`src/rtl/mem_access_unit.sv`:
```
// -----------------------------------------------------------------------------
// mem_access_unit
//
// Load/store front end for a byte-addressed memory. Accepts one request at a
// time, performs loads with sign/zero extension, word stores directly, and
// byte/halfword stores as a read-modify-write of the containing 32-bit word.
// Out-of-range addresses and the illegal size encoding are rejected without
// touching memory.
//
// Configuration macro:
//   MISALIGN_TRAP_EN  when defined, misaligned halfword/word requests are
//                     rejected as errors; when undefined they are performed
//                     normally (the memory is byte-addressed).
//
// Ports:
//   clk            single clock, rising edge
//   reset          asynchronous active-low reset
//   req_valid      request present
//   req_ready      unit idle and able to accept a request
//   req_write      1 = store, 0 = load
//   req_size       00 byte, 01 halfword, 10 word, 11 illegal
//   req_unsigned   zero-extend loads when 1, sign-extend when 0
//   req_addr       byte address
//   req_wdata      store data, right-aligned
//   resp_valid     one-cycle completion pulse
//   resp_rdata     extended load data (0 for stores and errors)
//   resp_err       request rejected, valid with resp_valid
//   mem_address    memory byte address
//   mem_writeData  word written to memory
//   mem_memRead    memory read strobe
//   mem_memWrite   memory write strobe
//   mem_memData    combinational read data {addr+3..addr}
// -----------------------------------------------------------------------------
module mem_access_unit #(
    parameter int MEM_BYTES = 256
) (
    input  logic        clk,
    input  logic        reset,
    input  logic        req_valid,
    output logic        req_ready,
    input  logic        req_write,
    input  logic [1:0]  req_size,
    input  logic        req_unsigned,
    input  logic [31:0] req_addr,
    input  logic [31:0] req_wdata,
    output logic        resp_valid,
    output logic [31:0] resp_rdata,
    output logic        resp_err,
    output logic [31:0] mem_address,
    output logic [31:0] mem_writeData,
    output logic        mem_memRead,
    output logic        mem_memWrite,
    input  logic [31:0] mem_memData
);

    typedef enum logic [2:0] {
        IDLE,
        READ,
        RMW_READ,
        WRITE,
        RESP
    } state_t;

    localparam logic [1:0]  SIZE_BYTE = 2'b00;
    localparam logic [1:0]  SIZE_HALF = 2'b01;
    localparam logic [1:0]  SIZE_WORD = 2'b10;
    localparam logic [1:0]  SIZE_ILL  = 2'b11;
    // Highest address whose full 4-byte window still lies inside memory.
    localparam logic [31:0] MAX_ADDR  = 32'(MEM_BYTES - 4);

    state_t      state;
    logic [1:0]  size_q;
    logic        unsigned_q;
    logic [15:0] wdata_q;     // only the sub-word store path needs held data

    logic        accept;
    logic        misaligned;
    logic        bad_req;

    // Ready is gated by reset so it drops the instant reset asserts and rises
    // in the first cycle after release, without waiting for a clock edge.
    assign req_ready = (state == IDLE) && reset;
    assign accept    = req_valid && req_ready;

    // NOTE: every variable assigned in always_comb gets a default first so no
    // path leaves it unassigned and a latch cannot be inferred.
    always_comb begin
        misaligned = 1'b0;
`ifdef MISALIGN_TRAP_EN
        case (req_size)
            SIZE_HALF: misaligned = req_addr[0];
            SIZE_WORD: misaligned = (req_addr[1:0] != 2'b00);
            default:   misaligned = 1'b0;
        endcase
`endif
        bad_req = (req_size == SIZE_ILL) || (req_addr > MAX_ADDR) || misaligned;
    end

    function automatic logic [31:0] load_extend(input logic [31:0] data,
                                                input logic [1:0]  size,
                                                input logic        uns);
        logic [31:0] res;
        case (size)
            SIZE_BYTE: res = uns ? {24'h0, data[7:0]}  : {{24{data[7]}}, data[7:0]};
            SIZE_HALF: res = uns ? {16'h0, data[15:0]} : {{16{data[15]}}, data[15:0]};
            default:   res = data;
        endcase
        return res;
    endfunction

    // Keep the bytes above the store width from the word just read.
    function automatic logic [31:0] merge_store(input logic [31:0] old_word,
                                                input logic [15:0] wdata,
                                                input logic [1:0]  size);
        return (size == SIZE_BYTE) ? {old_word[31:8],  wdata[7:0]}
                                   : {old_word[31:16], wdata[15:0]};
    endfunction

    // NOTE: sequential state uses non-blocking assignments so every register
    // samples pre-edge values and the block order does not matter.
    always_ff @(posedge clk or negedge reset) begin
        if (!reset) begin
            state         <= IDLE;
            size_q        <= SIZE_BYTE;
            unsigned_q    <= 1'b0;
            wdata_q       <= '0;
            resp_valid    <= 1'b0;
            resp_err      <= 1'b0;
            resp_rdata    <= '0;
            mem_address   <= '0;
            mem_writeData <= '0;
            mem_memRead   <= 1'b0;
            mem_memWrite  <= 1'b0;
        end else begin
            case (state)
                IDLE: begin
                    if (accept) begin
                        size_q     <= req_size;
                        unsigned_q <= req_unsigned;
                        wdata_q    <= req_wdata[15:0];
                        if (bad_req) begin
                            // Rejected: straight to the response, no strobes.
                            resp_valid <= 1'b1;
                            resp_err   <= 1'b1;
                            state      <= RESP;
                        end else if (!req_write) begin
                            mem_address <= req_addr;
                            mem_memRead <= 1'b1;
                            state       <= READ;
                        end else if (req_size == SIZE_WORD) begin
                            mem_address   <= req_addr;
                            mem_writeData <= req_wdata;
                            mem_memWrite  <= 1'b1;
                            state         <= WRITE;
                        end else begin
                            mem_address <= req_addr;
                            mem_memRead <= 1'b1;
                            state       <= RMW_READ;
                        end
                    end
                end

                READ: begin
                    resp_rdata  <= load_extend(mem_memData, size_q, unsigned_q);
                    resp_valid  <= 1'b1;
                    mem_memRead <= 1'b0;
                    mem_address <= '0;
                    state       <= RESP;
                end

                RMW_READ: begin
                    // Read strobe drops as write rises: never both in a cycle.
                    mem_memRead   <= 1'b0;
                    mem_memWrite  <= 1'b1;
                    mem_writeData <= merge_store(mem_memData, wdata_q, size_q);
                    state         <= WRITE;
                end

                WRITE: begin
                    mem_memWrite  <= 1'b0;
                    mem_writeData <= '0;
                    mem_address   <= '0;
                    resp_valid    <= 1'b1;
                    state         <= RESP;
                end

                RESP: begin
                    // No backpressure: the pulse lasts exactly one cycle.
                    resp_valid <= 1'b0;
                    resp_err   <= 1'b0;
                    resp_rdata <= '0;
                    state      <= IDLE;
                end

                default: begin
                    state <= IDLE;
                end
            endcase
        end
    end

endmodule

```
`config.mk`:
```
export PLATFORM = ihp-sg13g2
export DESIGN_NAME = mem_access_unit
export DESIGN_NICKNAME = d
export VERILOG_FILES = /design/src/rtl/mem_access_unit.sv
export SDC_FILE = /design/constraint.sdc
export NUM_CORES = 1
export LEC_CHECK = 0
export BUFFER_PORTS_ARGS = -buffer_cell sg13g2_buf_1
export CAP_MARGIN = 15
export CORE_UTILIZATION = 45
export CTS_CLUSTER_DIAMETER = 30
export DETAILED_ROUTE_END_ITERATION = 10
export PLACE_DENSITY = 0.83
export SKIP_LAST_GASP = 1
export SLEW_MARGIN = 5
export SYNTH_ARGS = -nofsm -noshare
export SYNTH_HDL_FRONTEND = slang
export SYNTH_SLANG_ARGS = --single-unit
```
`constraint.sdc`:
```
create_clock -name clk -period 1.3 [get_ports clk]
set_input_delay 0.065 -clock clk [delete_from_list [all_inputs] [get_ports clk]]
set_output_delay 0.065 -clock clk [all_outputs]
set_load 0.005 [all_outputs]
```
== Word level (Yosys, flattened, before mapping) ==
Cells that the tools add are included.

* Bits in registers: 122
* Word-level logic and storage cells: 76
* Output and inout bits: 101
* Input port bits: 103

* Reductions and logical operators: 19
* Order comparisons: 1
* Eq/ne operators: 13
* Mux-type cells: 32

{| class="wikitable"
|+ Operators by type and width
! operator !! count
|-
| two-way mux 32 bit || 8
|-
| case mux 32 bit (2 select lines) || 3
|-
| case mux 32 bit (3 select lines) || 1
|-
| greater-than comparator 32 x 8 -> 1 bit (second input constant) || 1
|-
| two-way mux 16 bit || 1
|-
| two-way mux 1 bit || 11
|-
| case mux 3 bit (3 select lines) || 1
|-
| AND reduction 3 bit || 3
|-
| inequality test 2 bit (second input constant) || 4
|-
| nonzero test 2 bit || 4
|-
| equality test 3 x 2 -> 1 bit (second input constant) || 2
|-
| two-way mux 3 bit || 2
|-
| case mux 1 bit (3 select lines) || 2
|-
| nonzero test 3 bit || 2
|-
| AND reduction 5 bit || 1
|-
| equality test 2 bit (second input constant) || 2
|-
| case mux 1 bit (2 select lines) || 2
|-
| AND reduction 4 bit || 1
|-
| OR reduction 2 bit || 2
|-
| equality test 3 x 1 -> 1 bit (second input constant) || 1
|-
| equality test 3 bit (second input constant) || 1
|-
| zero test 3 bit || 1
|-
| inequality test 3 bit (second input constant) || 1
|-
| equality test 2 x 1 -> 1 bit (second input constant) || 1
|-
| other kinds (6) || 7
|}

== Logic depth before layout (Yosys ltp) ==
Gate-level depths: netlist (run 1).

* Word-level depth: 6
* Depth in mapped cells: 9
* Mapped depth without buffers: 5

== Worst setup path after synthesis (run 1) ==
Ideal clock, no wire load.

* Kind: register -> register
* Start point: register state[2]
* End point: register mem_address[11]
* Path buffers: 4
* Stages on the path, launching flop included: 10
* Data required time: 1183 ps
* Data arrival time: 1121 ps
* Setup slack: 62 ps
* Period minus slack after synthesis: 1238 ps
* Setup time: 117 ps
* Path through: dfrbpq_1 buf_4 nor3_2 nand3_1 or4_1 buf_4 and2_1 buf_2 buf_2 and2_1

* Word-level cells in the longest chain between the ends: 5
* Elaborated cells between the ends (all ways): 11
* Classes of those cells: 4 x eq/ne; 1 x mux; 6 x reduce/logical

{| class="wikitable"
|+ RTL lines
! item !! line !! text
|-
| start, declared || 71 || <nowiki>state_t state;</nowiki>
|-
| start signal, assigned || 123 || <nowiki>state <= IDLE;</nowiki>
|-
| start signal, assigned || 145 || <nowiki>state <= RESP;</nowiki>
|-
| start signal, assigned || 149 || <nowiki>state <= READ;</nowiki>
|-
| zero test 3 bit || 82, 135 ||
|-
| logical AND 1 bit || 82 || <nowiki>assign req_ready = (state == IDLE) && reset;</nowiki>
|-
| logical AND 1 bit || 83 || <nowiki>assign accept = req_valid && req_ready;</nowiki>
|-
| inequality test 2 bit (no line) || - ||
|-
| AND reduction 3 bit (no line) || - ||
|-
| end signal, assigned || 147 || <nowiki>mem_address <= req_addr;</nowiki>
|-
| end signal, assigned || 151 || <nowiki>mem_address <= req_addr;</nowiki>
|-
| end signal, assigned || 156 || <nowiki>mem_address <= req_addr;</nowiki>
|-
| end, declared || 49 || <nowiki>output logic [31:0] mem_address,</nowiki>
|}

Several ways; a longest one is shown, not always the timed one.
A chain may end at the register's enable or synchronous reset.

== Worst setup path in the final report (run 1) ==
* Start point: register state[0]
* End point: register mem_writeData[0]

* Word-level cells in the longest chain between the ends: 5
* Elaborated cells between the ends (all ways): 12
* Classes of those cells: 6 x eq/ne; 1 x mux; 5 x reduce/logical

{| class="wikitable"
|+ RTL lines
! item !! line !! text
|-
| zero test 3 bit || 82, 135 ||
|-
| logical AND 1 bit || 82 ||
|-
| logical AND 1 bit || 83 ||
|-
| inequality test 2 bit (no line) || - ||
|-
| AND reduction 5 bit (no line) || - ||
|-
| end signal, assigned || 152 || <nowiki>mem_writeData <= req_wdata;</nowiki>
|-
| end signal, assigned || 175 || <nowiki>mem_writeData <= merge_store(mem_memData, wdata_q, size_q);</nowiki>
|-
| end, declared || 50 || <nowiki>output logic [31:0] mem_writeData,</nowiki>
|}

Several ways; a longest one is shown, not always the timed one.

==> key figures, run 1 <==
Clock network
  – # clock sinks: between 100 and 150
  – CTS HTree Levels: 5
  – CTS Buf Count: a little under 50
  – CTS clk-pin slew, worst paths: 0.02 ns
  – Root buf cell: buf_8
  – CTS tree: done
  – Bufs on Longest Clock Path: 3
  – Worst-Skew Late Latency: around 0.37 ns

Hold path
  – HP Start: req_addr[24]
  – Worst hold path class: primary input to flip-flop
  – Hold depth: 6
  – WHS Endpoint: state[0]

STA
  – Hold Vio Cnt, Final: 0
  – Tmin final: about 1.3 ns
  – Max-slew headroom: a little under nine tenths
  – F_max: about 800 MHz
  – Max-fanout violation count: 1
  – Crit share post-route: a little over nine tenths
  – Worst Tran Pin Value: between 0.3 and 0.4 ns
  – Final setup fails: 0
  – Slew Viols, Final: 0
  – Layout Skew: between 0.008 and 0.009 ns
  – RSZ-0062 raised after global routing: yes

Floorplan
  – Std cell rows: 38
  – TAP cells: 0
  – Core region area: 21,100 µm²
  – DIE AREA: roughly 33,000 µm²
  – Horiz. Die Dim: ~180 µm
  – Initial core utilization: a little under half
  – DIE HEIGHT: between 150 and 200 µm
  – I/O pin total: roughly 200

Route
  – TritonRoute pass-1 iters: 4
  – ANT nets after route: 0
  – Via-to-Cell Ratio: ~6
  – WL final: approximately 27 mm
  – DR DRC count: 0
  – DR vias: 5,285
  – Routed WL per cell: a little over 30 µm
  – Initial DRC Count: roughly 460

Power
  – Max VDD drop: 9370 µV
  – Pwr Density: 757 nW/µm²
  – Leak Pwr: 549 nW

Logic synthesis
  – Synth Flop Type: dfrbpq_1
  – Netlist cell types: 27
  – Post-synth top cells: dfrbpq_1 (122), nand2_1 (80), o21ai_1 (61)
  – Synthesized flop and latch total: around 120
  – Yosys warns: 1
  – Post-synthesis net count: between 600 and 700
  – Top-area cell type share of the netlist area: between 60 and 70%
  – Seq/Total Area, Yosys: 61.2%
  – Avg Inst Size Synth: ~20 µm²
  – Synth Instances: 500
  – Dominant cell type by area after synthesis: dfrbpq_1
  – Top cells by area, synth: dfrbpq_1 (61%), mux2_1 (11%), nand2_1 (5.9%), o21ai_1 (5.7%), a21oi_1 (2.6%)
  – Cell Area, Synth: 9770 µm²
  – Most common cell in the synthesized netlist: dfrbpq_1

Critical path
  – Worst-path cell chain: nor3_2 > nand3_1 > nor4_2 > a21oi_2 > buf_8 > buf_16 > mux2_1
  – Arr. time, crit path: 1.49 ns
  – Max stage delay on crit path: 0.20 ns
  – CP max stage cell: dfrbpq_2
  – Crit Reg-Reg Startpoint: state[0]
  – Kind of critical path: flip-flop to flip-flop
  – Critical Path Source Type: flip-flop
  – WP data required: roughly 1.5 ns
  – Crit-path max FO: 8
  – FF-to-FF path depth: 7
  – Worst r2r dst: mem_writeData[0]
  – Worst Setup End Kind: flip-flop
  – Worst R2R Setup Slack: about 0.045 ns

GRT
  – Total Routing Usage GR: between 10% and 20%
  – GRT overflow: 0
  – Initial antenna violation count: 0
  – Grt Metal4 use: less than 1%
  – Largest net degree at the start of global routing: 17
  – Vias in the first global route: about 5,300
  – Grt Metal3 use: between 10% and 20%
  – Grt Metal2 use: 29.9%
  – First-pass GRT wire length: 39.8 mm
  – Busiest grt layer: Metal2

Layout
  – Final non-filler cell total: between 800 and 900
  – # fillers: a little under 900
  – Final design utilization: 69.2%
  – Synthesis-to-finish area growth: 49.4%
  – Nets: slightly below 1,000
  – Layout cell share with drive strength beyond 1: ~8.9%
  – Design area: between 10,000 and 15,000 µm²
  – Ant diodes: 0

Placement
  – Dpl cells: 748
  – Dpl cell area: 11,700 µm²
  – IO Port Bufs: slightly above 200
  – Final HPWL DP: around 19 mm
  – RD Place Congestion: between 0.6 and 0.7

Outcome
  – Status: finished, violations left
  – Failing checks: max-fanout violations

Flow run
  – Max-cap check violation count: 0
-- cell type report --
type	instances	area, µm²	share of cell area (%)
Sequential cell	122	5980	41.0
Multi-Input combinational cell	314	3340	22.9
Timing Repair Buffer	364	3580	24.5
Clock buffer	49	1500	10.3
Clock inverter	6	32.7	0.224
Inverter	29	158	1.08
-- layout by cell type, fill, tap and decap left out --
| cell type | synthesis | layout |
|---|---|---|
| nor2b_1 | 1 | 1 |
| nand3_1 | 11 | 11 |
| dfrbpq_1 | 122 | 120 |
| a21oi_1 | 28 | 28 |
| dlygate4sd3_1 | 0 | 76 |
| or4_1 | 1 | 1 |
| nor2_1 | 4 | 4 |
| or2_1 | 2 | 1 |
| nor3_1 | 4 | 4 |
| nor3_2 | 2 | 2 |
| nor4_2 | 1 | 2 |
| nor4_1 | 7 | 6 |
| dfrbpq_2 | 0 | 2 |
| buf_16 | 0 | 19 |
| nand3b_1 | 1 | 1 |
| buf_8 | 0 | 38 |
| nand2b_1 | 3 | 3 |
| a22oi_1 | 18 | 18 |
| and3_1 | 1 | 1 |
| and2_1 | 26 | 26 |
| nand4_1 | 2 | 2 |
| o21ai_1 | 61 | 61 |
| inv_1 | 29 | 35 |
| xnor2_1 | 1 | 1 |
| a21o_2 | 0 | 1 |
| nand2_1 | 80 | 80 |
| buf_4 | 6 | 6 |
| buf_1 | 23 | 267 |
| a21oi_2 | 1 | 1 |
| buf_2 | 6 | 7 |
| mux2_1 | 58 | 58 |
| or2_2 | 0 | 1 |
-- where the power goes --
part	switching, mW	internal (mW)
sequential	0.0480	5.21
combinational	0.313	0.360
clock	1.47	3.65
total	1.83	9.22
-- repair_timing --
item	CTS	global route
hold buffers	76	0
setup endpoints to repair	0	46
setup buffers	0	6
gates resized for setup	0	10
endpoints found under the hold margin	83	0
-- per-layer routing --
metal	up-vias	wire (µm)
Metal1	2579	-
Metal2	2497	15000
Metal3	206	10500
Metal4	3	1430
Metal5	-	17
-- flip-flops by register name (all words and copies together) (netlist names) --
register       flops
mem_address       32
mem_writeData     32
resp_rdata        32
wdata_q           16
state              3
size_q             2
mem_memRead        1
mem_memWrite       1
resp_err           1
resp_valid         1
unsigned_q         1
-- how the worst max path moves through the flow --
stage | startpoint | to | cells after the start
6_report | state[0] | mem_writeData[0] | 7
5_1_grt | state[2] | mem_writeData[10] | 7
4_1_cts | state[0] | mem_writeData[0] | 7
3_5_place_dp | req_addr[13] | mem_writeData[0] | 8
3_3_place_gp | req_addr[26] | mem_address[13] | 7
2_1_floorplan | state[2] | mem_address[11] | 9
-- logic make-up (layout without fill, tap and decap cells) --
family                    Yosys count  in the layout  synth area share (%)
and+or+nand+nor                   146            146                  12.6
DFF                               122            122                  61.2
AOI/OAI and AO/OA                 109            109                  10.5
buffers and inverters              64            448                  4.77
muxes                              58             58                  10.8
xor gates and xnor gates            1              1                 0.149
-- critical path: cells and delay by family (launching register included) --
family / cells / cell delay [ns]
AND/OR/NAND/NOR: 3 / 0.43
buffers and inverters: 2 / 0.21
multiplexers: 1 / 0.15
flip-flops: 1 / 0.20
AO/OA/AOI/OAI: 1 / 0.14
-- per-stage QoR --
step	power (mW)	worst slack, ns	setup TNS (ns)	hold slack, ns
4_1_cts	11.0	0.00240	0	0.0309
3_3_place_gp	5.77	-0.00487	-0.0362	0.243
6_report	11.1	0.0447	0	0.0474
5_1_grt	11.3	-0.0308	-0.237	0.0456
2_1_floorplan	5.55	0.0617	0	0.162
3_5_place_dp	5.80	-0.0670	-1.75	0.246
Power figures use the tool's default switching activity.
==> run 2: changes to the inputs <==
--- a/config.mk
+++ b/config.mk
@@ -10,7 +10,8 @@
 export CORE_UTILIZATION = 45
 export CTS_CLUSTER_DIAMETER = 30
 export DETAILED_ROUTE_END_ITERATION = 10
-export PLACE_DENSITY = 0.83
+export PLACE_DENSITY_LB_ADDON = 0.25
+export SETUP_SLACK_MARGIN = 0.15
 export SKIP_LAST_GASP = 1
 export SLEW_MARGIN = 5
 export SYNTH_ARGS = -nofsm -noshare
==> run 2 against run 1 <==
Net effect:
- clock power barely moved
- sequential power barely moved
- the run still ends with max-fanout violations unresolved
- via count fell by 2.3%
- final cell count rose by 1.8%
- flip-flop and latch count did not move
- total power barely moved
==> key figures, run 2 (same netlist as run 1, synthesis figures left out) <==
Layout
  – Ant diodes: 0
  – Synthesis-to-finish area growth: 54.0%
  – Layout cell share with drive strength beyond 1: a little under an eighth
  – Top flop regs: mem_address: 32 flops, mem_writeData: 32 flops, resp_rdata: 32 flops
  – Nets: 999
  – Most common cell after layout, fill and taps aside: buf_1
  – Final design utilization: around 71%
  – Most frequent cells in the layout: buf_1 (262), dfrbpq_1 (120), nand2_1 (80)

STA
  – Worst Tran Pin Value: between 0.3 and 0.4 ns
  – Final setup fails: 0
  – Layout Skew: around 0.0064 ns
  – Max-slew headroom: between 80% and 90%
  – Worst setup margin: ~0.035 ns
  – RSZ-0062 raised after global routing: yes
  – Crit share post-route: between 90% and 100%
  – Hold Vio Cnt, Final: 0
  – Slew Viols, Final: 0
  – Max-fanout violation count: 1
  – F_max: a little under 800 MHz
  – Tmin final: ~1.3 ns

Power
  – Switch share: 16.4%
  – Clk pwr share: a little under half
  – Combinational Power Share: ~6.3%
  – Pwr Density: roughly 740 nW/µm²
  – Leak Pwr: 529 nW
  – Max VDD drop: between 7000 and 8000 µV
  – Switching power: between 1.5 and 2 mW
  – Sequential share of power: between 40% and 50%
  – Pint: 9.25 mW
  – Power Total: 11.1 mW

Clock network
  – CTS clk-pin slew, worst paths: 0.02 ns
  – # clock sinks: ~120
  – CTS Buf Count: 49
  – CTS HTree Levels: 5
  – Worst-Skew Late Latency: 0.36 ns
  – Root buf cell: buf_8
  – CTS tree: done
  – Bufs on Longest Clock Path: 3

GRT
  – First-pass GRT wire length: about 39 mm
  – Initial antenna violation count: 0
  – GRT overflow: 0
  – Total Routing Usage GR: a little over a tenth
  – Vias in the first global route: 5,323
  – Largest net degree at the start of global routing: 17

Placement
  – Dpl ws: -0.0437 ns
  – Final HPWL DP: approximately 19 mm
  – RD Place Congestion: roughly 0.60
  – IO Port Bufs: approximately 200

Route
  – Via-to-Cell Ratio: between 5 and 6
  – DR vias: roughly 5,200
  – TritonRoute pass-1 iters: 4
  – DR DRC count: 0
  – ANT nets after route: 0
  – Routed WL per cell: a little under 30 µm
  – Initial DRC Count: 325
  – WL final: roughly 26 mm

Critical path
  – Worst-path cell chain: nor3_2 > nand3_1 > nor4_2 > a21oi_2 > buf_4 > buf_4 > mux2_1
  – Kind of critical path: flip-flop to flip-flop
  – Most frequent CP cell: buf_4
  – Critical Path Source Type: flip-flop
  – WP data required: roughly 1.5 ns
  – Max stage delay on crit path: between 0.15 and 0.2 ns
  – CP max stage cell: nand3_1
  – Crit-path max FO: 8
  – Worst Setup End Kind: flip-flop
  – Arr. time, crit path: roughly 1.5 ns

Floorplan
  – TAP cells: 0
  – Std cell rows: 38
  – Core region area: ~21,000 µm²
  – Horiz. Die Dim: 182 µm
  – Initial core utilization: 46.3%
  – DIE HEIGHT: 182 µm
  – I/O pin total: 204
  – DIE AREA: about 33,000 µm²

Flow run
  – Max-cap check violation count: 0

Outcome
  – Status: finished, violations left
  – Failing checks: max-fanout violations

Hold path
  – Worst hold path class: primary input to flip-flop
[run 2: cell types whose count changed in the layout (fill, tap and decap cells not counted), sizes merged]
| cell | change |
|---|---|
| buf | +15 |
| dlygate4sd3 | +1 |
[run 2: cell type report]
type | instances | area, µm²
sequential | 122 | 5980
fill | 884 | 6060
multi-input combinational | 314 | 3340
timing repair buffer | 380 | 4020
inverter | 29 | 158
clock inverter | 6 | 32.7
clock buffer | 49 | 1500
[run 2: routing by layer]
metal | global-route usage, % | routed length (µm) | up-vias | share of wire, %
Metal4 | 0.405 | 885 | 0 | 3.4
Metal2 | 27.6 | 14400 | 2412 | 56
Metal3 | 15.1 | 10700 | 129 | 41
Metal1 | - | - | 2620 | -
Metal5 | 0 | 0 | - | 0
[run 2: repair_timing]
| action | 4_1_cts | 5_1_grt |
|---|---|---|
| endpoints found under the hold margin | 83 | 0 |
| setup buffers | 9 | 4 |
| hold buffers | 77 | 0 |
| pin swaps | 15 | 3 |
| resized for setup | 28 | 30 |
| endpoints found under the setup margin | 105 | 110 |
[run 2: worst paths after layout]
kind / from / cells past startpoint / slack [ns] / end
worst max-delay path: state[2] / 7 / 0.03 / mem_writeData[24]
worst min-delay path: req_addr[24] / 6 / 0.04 / state[0]
worst max register to register: state[2] / 7 / 0.03 / mem_writeData[24]
worst min register to register: mem_address[14] / 1 / 0.27 / mem_address[14]
max in group asynchronous: reset / 5 / 0.59 / mem_writeData[29]
min in group asynchronous: reset / 3 / 0.23 / wdata_q[14]
[run 2: worst max-delay path, delay by kind of cell (launching register included)]
kind	cells	cell delay, ns
and+or+nand+nor	3	0.49
AOI/OAI and AO/OA	1	0.13
buffers and inverters	2	0.21
muxes	1	0.14
DFF	1	0.18
[run 2: power groups by stage]
stage / Clock, mW / Sequential, mW / Combinational (mW)
finish: 5.11 / 5.25 / 0.701
global route: 5.33 / 5.26 / 0.760
CTS: 5.13 / 5.25 / 0.671
detailed placement: 0 / 5.29 / 0.516
global placement: 0 / 5.28 / 0.502
floorplan: 0 / 5.28 / 0.275
[run 2: through the flow]
stage | hold slack, ns | cells | setup TNS, ns | area [µm²]
CTS | 0.0284 | 896 | 0 | 14800
finish | 0.0440 | 900 | 0 | 15000
floorplan | 0.162 | 500 | 0 | 9800
detailed placement | 0.245 | 755 | -1.09 | 11700
global placement | 0.241 | 755 | 0 | 11700
global route | 0.0575 | 900 | -0.499 | 15000
==> run 3: changes to the inputs <==
--- a/config.mk
+++ b/config.mk
@@ -7,7 +7,8 @@
 export LEC_CHECK = 0
 export BUFFER_PORTS_ARGS = -buffer_cell sg13g2_buf_1
 export CAP_MARGIN = 15
-export CORE_UTILIZATION = 45
+export CORE_ASPECT_RATIO = 1.4
+export CORE_UTILIZATION = 46
 export CTS_CLUSTER_DIAMETER = 30
 export DETAILED_ROUTE_END_ITERATION = 10
 export PLACE_DENSITY_LB_ADDON = 0.25
==> run 3 against run 2 <==
Net effect:
- the flow still finishes with violations (max-fanout violations)
- critical path depth is the same
- worst setup slack better by 0.026 ns
- clock power about the same
- sequential share of layout area up 0.53 points
- clock skew up 0.0041 ns
- critical endpoint is now mem_writeData[10]
- largest cell class unchanged
==> key figures, run 3 (same netlist as run 1, synthesis figures left out) <==
GRT
  – First-pass GRT wire length: about 40 mm
  – Largest net degree at the start of global routing: 17
  – Initial antenna violation count: 0
  – GRT overflow: 0
  – Total Routing Usage GR: 10.6%
  – Vias in the first global route: about 5,400

Clock network
  – Worst-Skew Late Latency: about 0.36 ns
  – CTS HTree Levels: 5
  – Root buf cell: buf_8
  – CTS clk-pin slew, worst paths: ~0.020 ns
  – CTS tree: done
  – CTS Buf Count: between 40 and 50
  – Bufs on Longest Clock Path: 3
  – # clock sinks: 122

Route
  – DR vias: about 5,000
  – Routed WL per cell: between 20 and 30 µm
  – ANT nets after route: 0
  – DR DRC count: 0
  – TritonRoute pass-1 iters: 4
  – WL final: ~26 mm
  – Via-to-Cell Ratio: between 5 and 6
  – Initial DRC Count: 292

Outcome
  – Failing checks: max-fanout violations
  – Status: finished, violations left

Hold path
  – Worst hold path class: primary input to flip-flop

STA
  – Crit share post-route: a little over nine tenths
  – Final hold slack: 0.0108 ns
  – Layout Skew: between 0.01 and 0.015 ns
  – Max-slew headroom: around nine tenths
  – Slew Viols, Final: 0
  – Setup TNS: 0 ns
  – Tmin final: ~1.2 ns
  – Hold Vio Cnt, Final: 0
  – RSZ-0062 raised after global routing: yes
  – F_max: 807 MHz
  – Worst Tran Pin Value: between 0.2 and 0.3 ns
  – Final setup fails: 0
  – Max-fanout violation count: 1

Floorplan
  – Std cell rows: 45
  – Initial core utilization: around 47%
  – DIE HEIGHT: about 210 µm
  – TAP cells: 0
  – I/O pin total: between 200 and 250
  – DIE AREA: about 33,000 µm²
  – Core region area: 20,900 µm²
  – Horiz. Die Dim: around 160 µm

Flow run
  – Max-cap check violation count: 0

Layout
  – Most frequent cells in the layout: buf_1 (257), dfrbpq_1 (121), nand2_1 (80)
  – Layout cell share with drive strength beyond 1: a little under an eighth
  – Top flop regs: mem_address: 32 flops, mem_writeData: 32 flops, resp_rdata: 32 flops
  – Design area: between 10,000 and 15,000 µm²
  – Most common cell after layout, fill and taps aside: buf_1
  – Ant diodes: 0
  – Nets: 992
  – Synthesis-to-finish area growth: 51.9%

Placement
  – IO Port Bufs: 203
  – RD Place Congestion: between 0.6 and 0.7
  – Final HPWL DP: 18.4 mm
  – Dpl cell area: roughly 12,000 µm²

Power
  – Max VDD drop: 26,200 µV
  – Pwr Density: between 700 and 800 nW/µm²
  – Leak Pwr: 514 nW

Critical path
  – Kind of critical path: flip-flop to flip-flop
  – WP data required: around 1.5 ns
  – Worst Setup End Kind: flip-flop
  – Critical Path Source Type: flip-flop
  – Crit-path max FO: 8
  – Arr. time, crit path: between 1 and 1.5 ns
-- run 3: changes by cell type in the layout (fill, tap and decap cells not counted), sizes merged --
cell and delta:
buf -3, dlygate4sd3 -4
-- run 3: path summary, 6_finish.rpt --
check / start / endpoint / slack [ns] / cells after the start
worst max-delay path: state[2] / mem_writeData[10] / 0.06 / 7
worst min-delay path: req_wdata[29] / mem_writeData[29] / 0.01 / 4
worst max register to register: state[2] / mem_writeData[10] / 0.06 / 7
worst min register to register: mem_address[13] / mem_address[13] / 0.27 / 1
max in group asynchronous: reset / mem_writeData[25] / 0.51 / 5
min in group asynchronous: reset / wdata_q[12] / 0.26 / 3
-- run 3: metal layers --
| metal | global-route usage (%) | wire (µm) | share of wire (%) |
|---|---|---|---|
| Metal2 | 28.8 | 14500 | 56 |
| Metal3 | 14.7 | 10200 | 40 |
| Metal4 | 0.259 | 959 | 3.7 |
| Metal5 | 0 | 0 | 0 |
-- run 3: area by class of cell --
| type | instances | area (µm²) |
|---|---|---|
| Clock buffer | 49 | 1500 |
| Clock inverter | 6 | 32.7 |
| Fill cell | 927 | 6060 |
| Inverter | 29 | 158 |
| Multi-Input combinational cell | 314 | 3350 |
| Sequential cell | 122 | 5980 |
| Timing Repair Buffer | 373 | 3820 |
-- run 3: worst max-delay path, stage by stage, from the launching register on --
cell      delay, ns
dfrbpq_1       0.18
nor3_2         0.12
nand3_1        0.16
nor4_2         0.16
a21oi_2        0.14
buf_8          0.12
buf_16         0.08
mux2_1         0.15
-- run 3: where the power goes --
part	total [mW]	switching (mW)	internal (mW)
Clock	5.09	1.44	3.65
Sequential	5.25	0.0434	5.21
Combinational	0.661	0.302	0.359
Total	11.0	1.79	9.22
-- run 3: through the flow --
step / power (mW) / worst slack [ns] / utilization, % / cells
after detailed placement: 5.79 / -0.0640 / 56.1 / 755
after floorplan: 5.55 / 0.0699 / - / 500
after global placement: 5.77 / -0.0154 / 56.1 / 755
after global routing: 11.3 / -0.0238 / 71.0 / 893
after CTS: 11.0 / 0.0846 / 69.9 / 890
final: 11.0 / 0.0610 / 71.0 / 893
-- run 3: what timing repair did --
item	CTS	global route
hold buffers	73	0
endpoints found under the setup margin	56	113
setup buffers	7	3
cloned	0	0
pin swaps	0	9
hold endpoints to repair	76	0
resized for setup	17	33
